==> src/rtl/reg_file_sb.sv <==
// reg_file_sb: integer register file with hardwired x0, same-cycle write bypass,
// a second (cache-fill) write port and a per-register load-miss scoreboard.
// Ports:
//   CLK, RESETN (async active-low);
//   RADDR/RDATA/RBUSY (NRD combinational read ports, bypassed);
//   WEN/WADDR/WDATA (primary write);
//   PEND_SET/PEND_ADDR (mark load miss);
//   FILL_EN/FILL_ADDR/FILL_DATA (refill write, clears pending);
//   PEND_CNT/PEND_FULL/PEND_ERR (scoreboard status);
//   DBG_ADDR/DBG_DATA (stored state, no bypass).
module reg_file_sb #(
  parameter int XLEN    = 32,
  parameter int NREG    = 32,
  parameter int AW      = $clog2(NREG),
  parameter int NRD     = 2,
  parameter int MAXPEND = 4,
  parameter int CW      = $clog2(MAXPEND + 1)
) (
  input  logic                CLK,
  input  logic                RESETN,
  input  logic [NRD*AW-1:0]   RADDR,
  output logic [NRD*XLEN-1:0] RDATA,
  output logic [NRD-1:0]      RBUSY,
  input  logic                WEN,
  input  logic [AW-1:0]       WADDR,
  input  logic [XLEN-1:0]     WDATA,
  input  logic                PEND_SET,
  input  logic [AW-1:0]       PEND_ADDR,
  input  logic                FILL_EN,
  input  logic [AW-1:0]       FILL_ADDR,
  input  logic [XLEN-1:0]     FILL_DATA,
  output logic [CW-1:0]       PEND_CNT,
  output logic                PEND_FULL,
  output logic                PEND_ERR,
  input  logic [AW-1:0]       DBG_ADDR,
  output logic [XLEN-1:0]     DBG_DATA
);

  localparam logic [CW-1:0] MAXP = CW'(MAXPEND);

  logic [XLEN-1:0] regs_q [NREG];
  logic [NREG-1:0] pend_q, pend_d;
  logic [CW-1:0]   cnt_q, cnt_d;
  logic            err_q, err_d;

  logic fill_nz, fill_acc, fill_err;
  logic set_nz, free_first, set_ok, set_err;

  // Writes to x0 on any port are silently dropped, so every qualifier
  // below starts from a nonzero-address check.
  assign fill_nz  = FILL_EN && (FILL_ADDR != '0);
  assign fill_acc = fill_nz && pend_q[FILL_ADDR];
  assign fill_err = fill_nz && !pend_q[FILL_ADDR];

  // An accepted fill to the same register frees its slot first, so a
  // re-issued miss is accepted even if the register was pending or the
  // scoreboard was full (the net count does not change).
  assign set_nz     = PEND_SET && (PEND_ADDR != '0);
  assign free_first = fill_acc && (FILL_ADDR == PEND_ADDR);
  assign set_ok     = set_nz && (free_first || (!pend_q[PEND_ADDR] && (cnt_q < MAXP)));
  assign set_err    = set_nz && !set_ok;

  always_comb begin
    pend_d = pend_q;
    if (fill_acc) pend_d[FILL_ADDR] = 1'b0;
    // Set after clear: a new miss wins over a same-cycle fill.
    if (set_ok)   pend_d[PEND_ADDR] = 1'b1;
    cnt_d = cnt_q + CW'(set_ok) - CW'(fill_acc);
    err_d = err_q | set_err | fill_err;
  end

  always_ff @(posedge CLK or negedge RESETN) begin
    if (!RESETN) begin
      for (int r = 0; r < NREG; r++) regs_q[r] <= '0;
      pend_q <= '0;
      cnt_q  <= '0;
      err_q  <= 1'b0;
    end else begin
      if (fill_nz) regs_q[FILL_ADDR] <= FILL_DATA;
      // Later assignment wins: primary write data beats fill data.
      if (WEN && (WADDR != '0)) regs_q[WADDR] <= WDATA;
      pend_q <= pend_d;
      cnt_q  <= cnt_d;
      err_q  <= err_d;
    end
  end

  for (genvar g = 0; g < NRD; g++) begin : g_rd
    logic [AW-1:0]   addr;
    logic [XLEN-1:0] rd;
    logic            fill_hit;

    assign addr     = RADDR[g*AW +: AW];
    assign fill_hit = FILL_EN && (FILL_ADDR == addr);

    // Priority: x0, then primary write, then fill, then stored value.
    always_comb begin
      rd = regs_q[addr];
      if (fill_hit)                 rd = FILL_DATA;
      if (WEN && (WADDR == addr))   rd = WDATA;
      if (addr == '0)               rd = '0;
    end

    assign RDATA[g*XLEN +: XLEN] = rd;
    // pend_q[0] is never set, so x0 is never busy.
    assign RBUSY[g] = pend_q[addr] && !fill_hit;
  end

  assign PEND_CNT  = cnt_q;
  assign PEND_FULL = (cnt_q == MAXP);
  assign PEND_ERR  = err_q;
  assign DBG_DATA  = regs_q[DBG_ADDR];

endmodule
==> config.mk <==
export PLATFORM = asap7
export DESIGN_NAME = reg_file_sb
export DESIGN_NICKNAME = d
export VERILOG_FILES = /design/src/rtl/reg_file_sb.sv
export SDC_FILE = /design/constraint.sdc
export NUM_CORES = 2
export LEC_CHECK = 0
export BUFFER_PORTS_ARGS = -buffer_cell BUFx3_ASAP7_75t_R
export CAP_MARGIN = 20
export CORE_MARGIN = 1.5
export CORE_UTILIZATION = 30
export CORNER = TC
export CTS_CLUSTER_DIAMETER = 25
export DETAILED_ROUTE_END_ITERATION = 10
export GPL_TIMING_DRIVEN = 0
export PLACE_DENSITY = 0.5
export SLEW_MARGIN = 20
export SYNTH_ARGS = -nofsm -noshare
export SYNTH_HDL_FRONTEND = slang
export SYNTH_SLANG_ARGS = --single-unit
==> constraint.sdc <==
# times in ps, capacitances in fF
create_clock -name CLK -period 661 [get_ports CLK]
set_input_delay 33.05 -clock CLK [delete_from_list [all_inputs] [get_ports CLK]]
set_output_delay 33.05 -clock CLK [all_outputs]
set_load 1 [all_outputs]
==> metrics.csv <==
metric,value,unit
number of global-route vias before repair,108000,
Leak,1070,nW
status,finished clean,
Worst Tran Pin Value,264,ps
Pwr per Cell Area,6460,nW/um2
WL final,93300,um
reg2reg start,pend_q[27]$_DFF_PN0_,
final core occ,33.5,%
critical path startpoint,RADDR[0],
Fmax achieved,1650,MHz
"Data arrival, critical path",572,ps
Syn Inst Count,11300,
layout cell share with drive strength beyond 1,41.3,%
First DRT Iteration DRCs,6256,
Die Width,69.8,um
via count,152000,
GRT Util Overall,21.6,%
Setup Skew,13.7,ps
Synth Flop Type,DFFASRHQNx1,
hold slack final,24.5,ps
I/O pin count,202,
register area share after synthesis,29.1,%
Final Hold Fails,0,
Post-DRT Antenna Nets,0,
Clock Latency Late Sink,129,ps
RD Place Congestion,0.921,
first-pass GRT wire length,113000,um
hold buffer count at CTS,264,
grt total ovfl,0,
Post-Syn Area,1340,um2
Starting Density,30.2,%
Mean Syn Cell Area,0.118,um2
die area,4870,um2
Area growth syn-to-layout,10.9,%
Die H,69.8,um
routed len/inst,6.82,um
root buffer selected by CTS,BUFx16f,
max_cap viols,0,
switching pwr,3.85,mW
DRC viols,0,
synth warn,1,
Comb pwr share,44.3,%
TritonCTS buffer count,72,
# fillers,22900,
startpoint class of the critical path,input pin,
postcts setup bufs,0,
CTS tree,done,
number of buffers added on ports,183,
Hold Path Class,in -> reg,
post-synth cell types,44,
Worst VDD drop,0.00282,V
final net count,13000,
FP Rows,246,
Sw Share,40.1,%
Max-slew headroom,17.4,%
cell internal pwr,5.74,mW
Clk pwr share,21.0,%
async set-or-reset flop fraction in the synthesized netlist,100,%
max-slew violations,0,
Final period util,91.5,%
vias per cell,11.1,
# setup viols final,0,
length of the first detailed-routing pass in iterations,8,
#FFs+latches synth,1027,
Hold Crit Start,WDATA[28],
clock sinks,1027,
pre-CTS setup slack,124,ps
Critical Path Fanout Max,10,
Antenna Diode Count,0,
crit end category,output pin,
Crit Path Class,in -> out,
H-tree levels,3,
RSZ-0062 raised after global routing,false,
Post-DP HPWL,72300,um
largest net degree at the start of global routing,102,
Tmin final,605,ps
required time of the critical path,628,ps
Core ar.,4430,um2
"Clk pin slew, worst setup/hold paths",15,ps
Final WS setup,56.4,ps
Reg power frac,34.7,%
clk buf depth,4,
## Yosys cell counts (2+ instances only)
master,n,area [um2]
OR3x1,558,48.8
BUFx2,1259,91.8
XOR2x2,3,0.481
NOR2x1,527,46.1
OA21x2,1262,129
OAI22x1,2,0.292
AND4x1,15,1.53
AND3x1,163,14.3
BUFx3,74,6.47
AO32x1,81,9.45
AND2x2,190,16.6
OA222x2,2,0.350
OR2x2,68,5.95
OAI21x1,36,4.20
AO33x2,60,8.75
NOR3x1,2,0.321
OA211x2,1784,208
INVx2,2,0.117
BUFx4f,11,1.28
NAND2x1,1867,163
AO21x1,497,43.5
AOI21x1,68,7.93
INVx1,1133,49.6
BUFx6f,11,1.60
XNOR2x2,18,2.89
OR4x1,22,2.25
AO22x1,3,0.394
AOI22x1,4,0.583
AO221x1,562,81.9
DFFASRHQNx1,1027,389
## layout by cell type, fill, tap and decap left out, types with 4 or more instances in the layout
cell         synthesis  layout
AND2x2             190     190
AND3x1             163     163
AND4x1              15      15
AO21x1             497     497
AO221x1            562     562
AO32x1              81      81
AO33x2              60      60
AOI21x1             68      68
AOI22x1              4       4
BUFx10               0       8
BUFx16f              0       9
BUFx2             1259    1530
BUFx24               0      80
BUFx3               74     256
BUFx4f              11      11
BUFx6f              11      11
BUFx8                0       8
DFFASRHQNx1       1027    1027
INVx1             1133    1133
INVx3                0       8
INVx4                1       8
NAND2x1           1867    1867
NOR2x1             527     527
OA211x2           1784    1784
OA21x2            1262    1262
OAI21x1             36      36
OR2x2               68      68
OR3x1              558     558
OR4x1               22      22
TIEHIx1              1    1027
XNOR2x2             18      18
## routing by layer
layer,up-vias,part of all wire (%),routed length [um],track usage (%)
M1,42100,-,-,-
M2,82400,27,25600,40.2
M3,21100,39,36300,35.8
M4,5085,22,20100,18.5
M5,1001,10,9770,13.1
M6,103,1.3,1200,1.00
M7,-,0.35,329,0.508
## sequential cells by signal, indices dropped and copies added (netlist names)
name and count:
regs_q 992, PEND_CNT 3, pend_q 31, PEND_ERR 1
## final timing paths
| check | to | slack, ps | cells after the start |
|---|---|---|---|
| min reg2reg | pend_q[4]$_DFF_PN0_ | 58 | 1 |
| min | regs_q[956]$_DFF_PN0_ | 25 | 5 |
| min in group asynchronous | regs_q[888]$_DFF_PN0_ | 38 | 8 |
| max in group asynchronous | regs_q[492]$_DFF_PN0_ | 201 | 12 |
| max | RDATA[24] | 56 | 10 |
| max reg2reg | PEND_CNT[1]$_DFF_PN0_ | 230 | 10 |
## stage by stage
stage	instances	setup TNS (ps)	power, mW	instance area (um2)
after floorplan	12400	0	6.02	1380
after global placement	13300	-844954	7.33	1420
after detailed placement	13300	0	7.26	1430
final	13700	0	9.59	1490
after CTS	13700	0	9.29	1480
after global routing	13700	0	9.58	1490
## power by group through the flow
stage               Sequential (mW)  Clock [mW]  Combinational [mW]
CTS                            3.26        1.99                4.04
finish                         3.33        2.01                4.25
global route                   3.30        2.05                4.23
global placement               3.37           0                3.96
detailed placement             3.28           0                3.98
floorplan                      2.98           0                3.03
## critical path, stage by stage
cell     delay (ps)
BUFx3            23
INVx1            59
BUFx2            73
BUFx2            60
OA211x2          65
OR3x1            49
AO33x2           52
OR3x1            32
AO32x1           52
BUFx3            32
## logic make-up (layout without fill, tap and decap cells)
| family | after synthesis | count (layout) | share of synthesized area [%] |
|---|---|---|---|
| adders and majority gates | 1 | 1 | 0.0152 |
| xor gates and xnor gates | 22 | 22 | 0.265 |
| DFF | 1027 | 1027 | 29.1 |
| other | 1 | 1027 | 0.00327 |
| and+or+nand+nor | 3418 | 3418 | 22.4 |
| AOI/OAI and AO/OA | 4364 | 4364 | 37.0 |
| buffers and inverters | 2492 | 3076 | 11.3 |
## layout make-up
type / count / area [um2] / share of cell area (%)
Inverter: 1136 / 49.8 / 3.35
Tap cell: 740 / 21.6 / 1.45
Tie cell: 1027 / 44.9 / 3.02
Timing Repair Buffer: 461 / 41.6 / 2.80
Clock inverter: 25 / 3.05 / 0.205
Sequential cell: 1027 / 389 / 26.2
Clock buffer: 98 / 35.2 / 2.37
Buffer: 1356 / 101 / 6.82
Multi-Input combinational cell: 7805 / 799 / 53.8
Note: power is estimated with default switching activity, not from simulation.
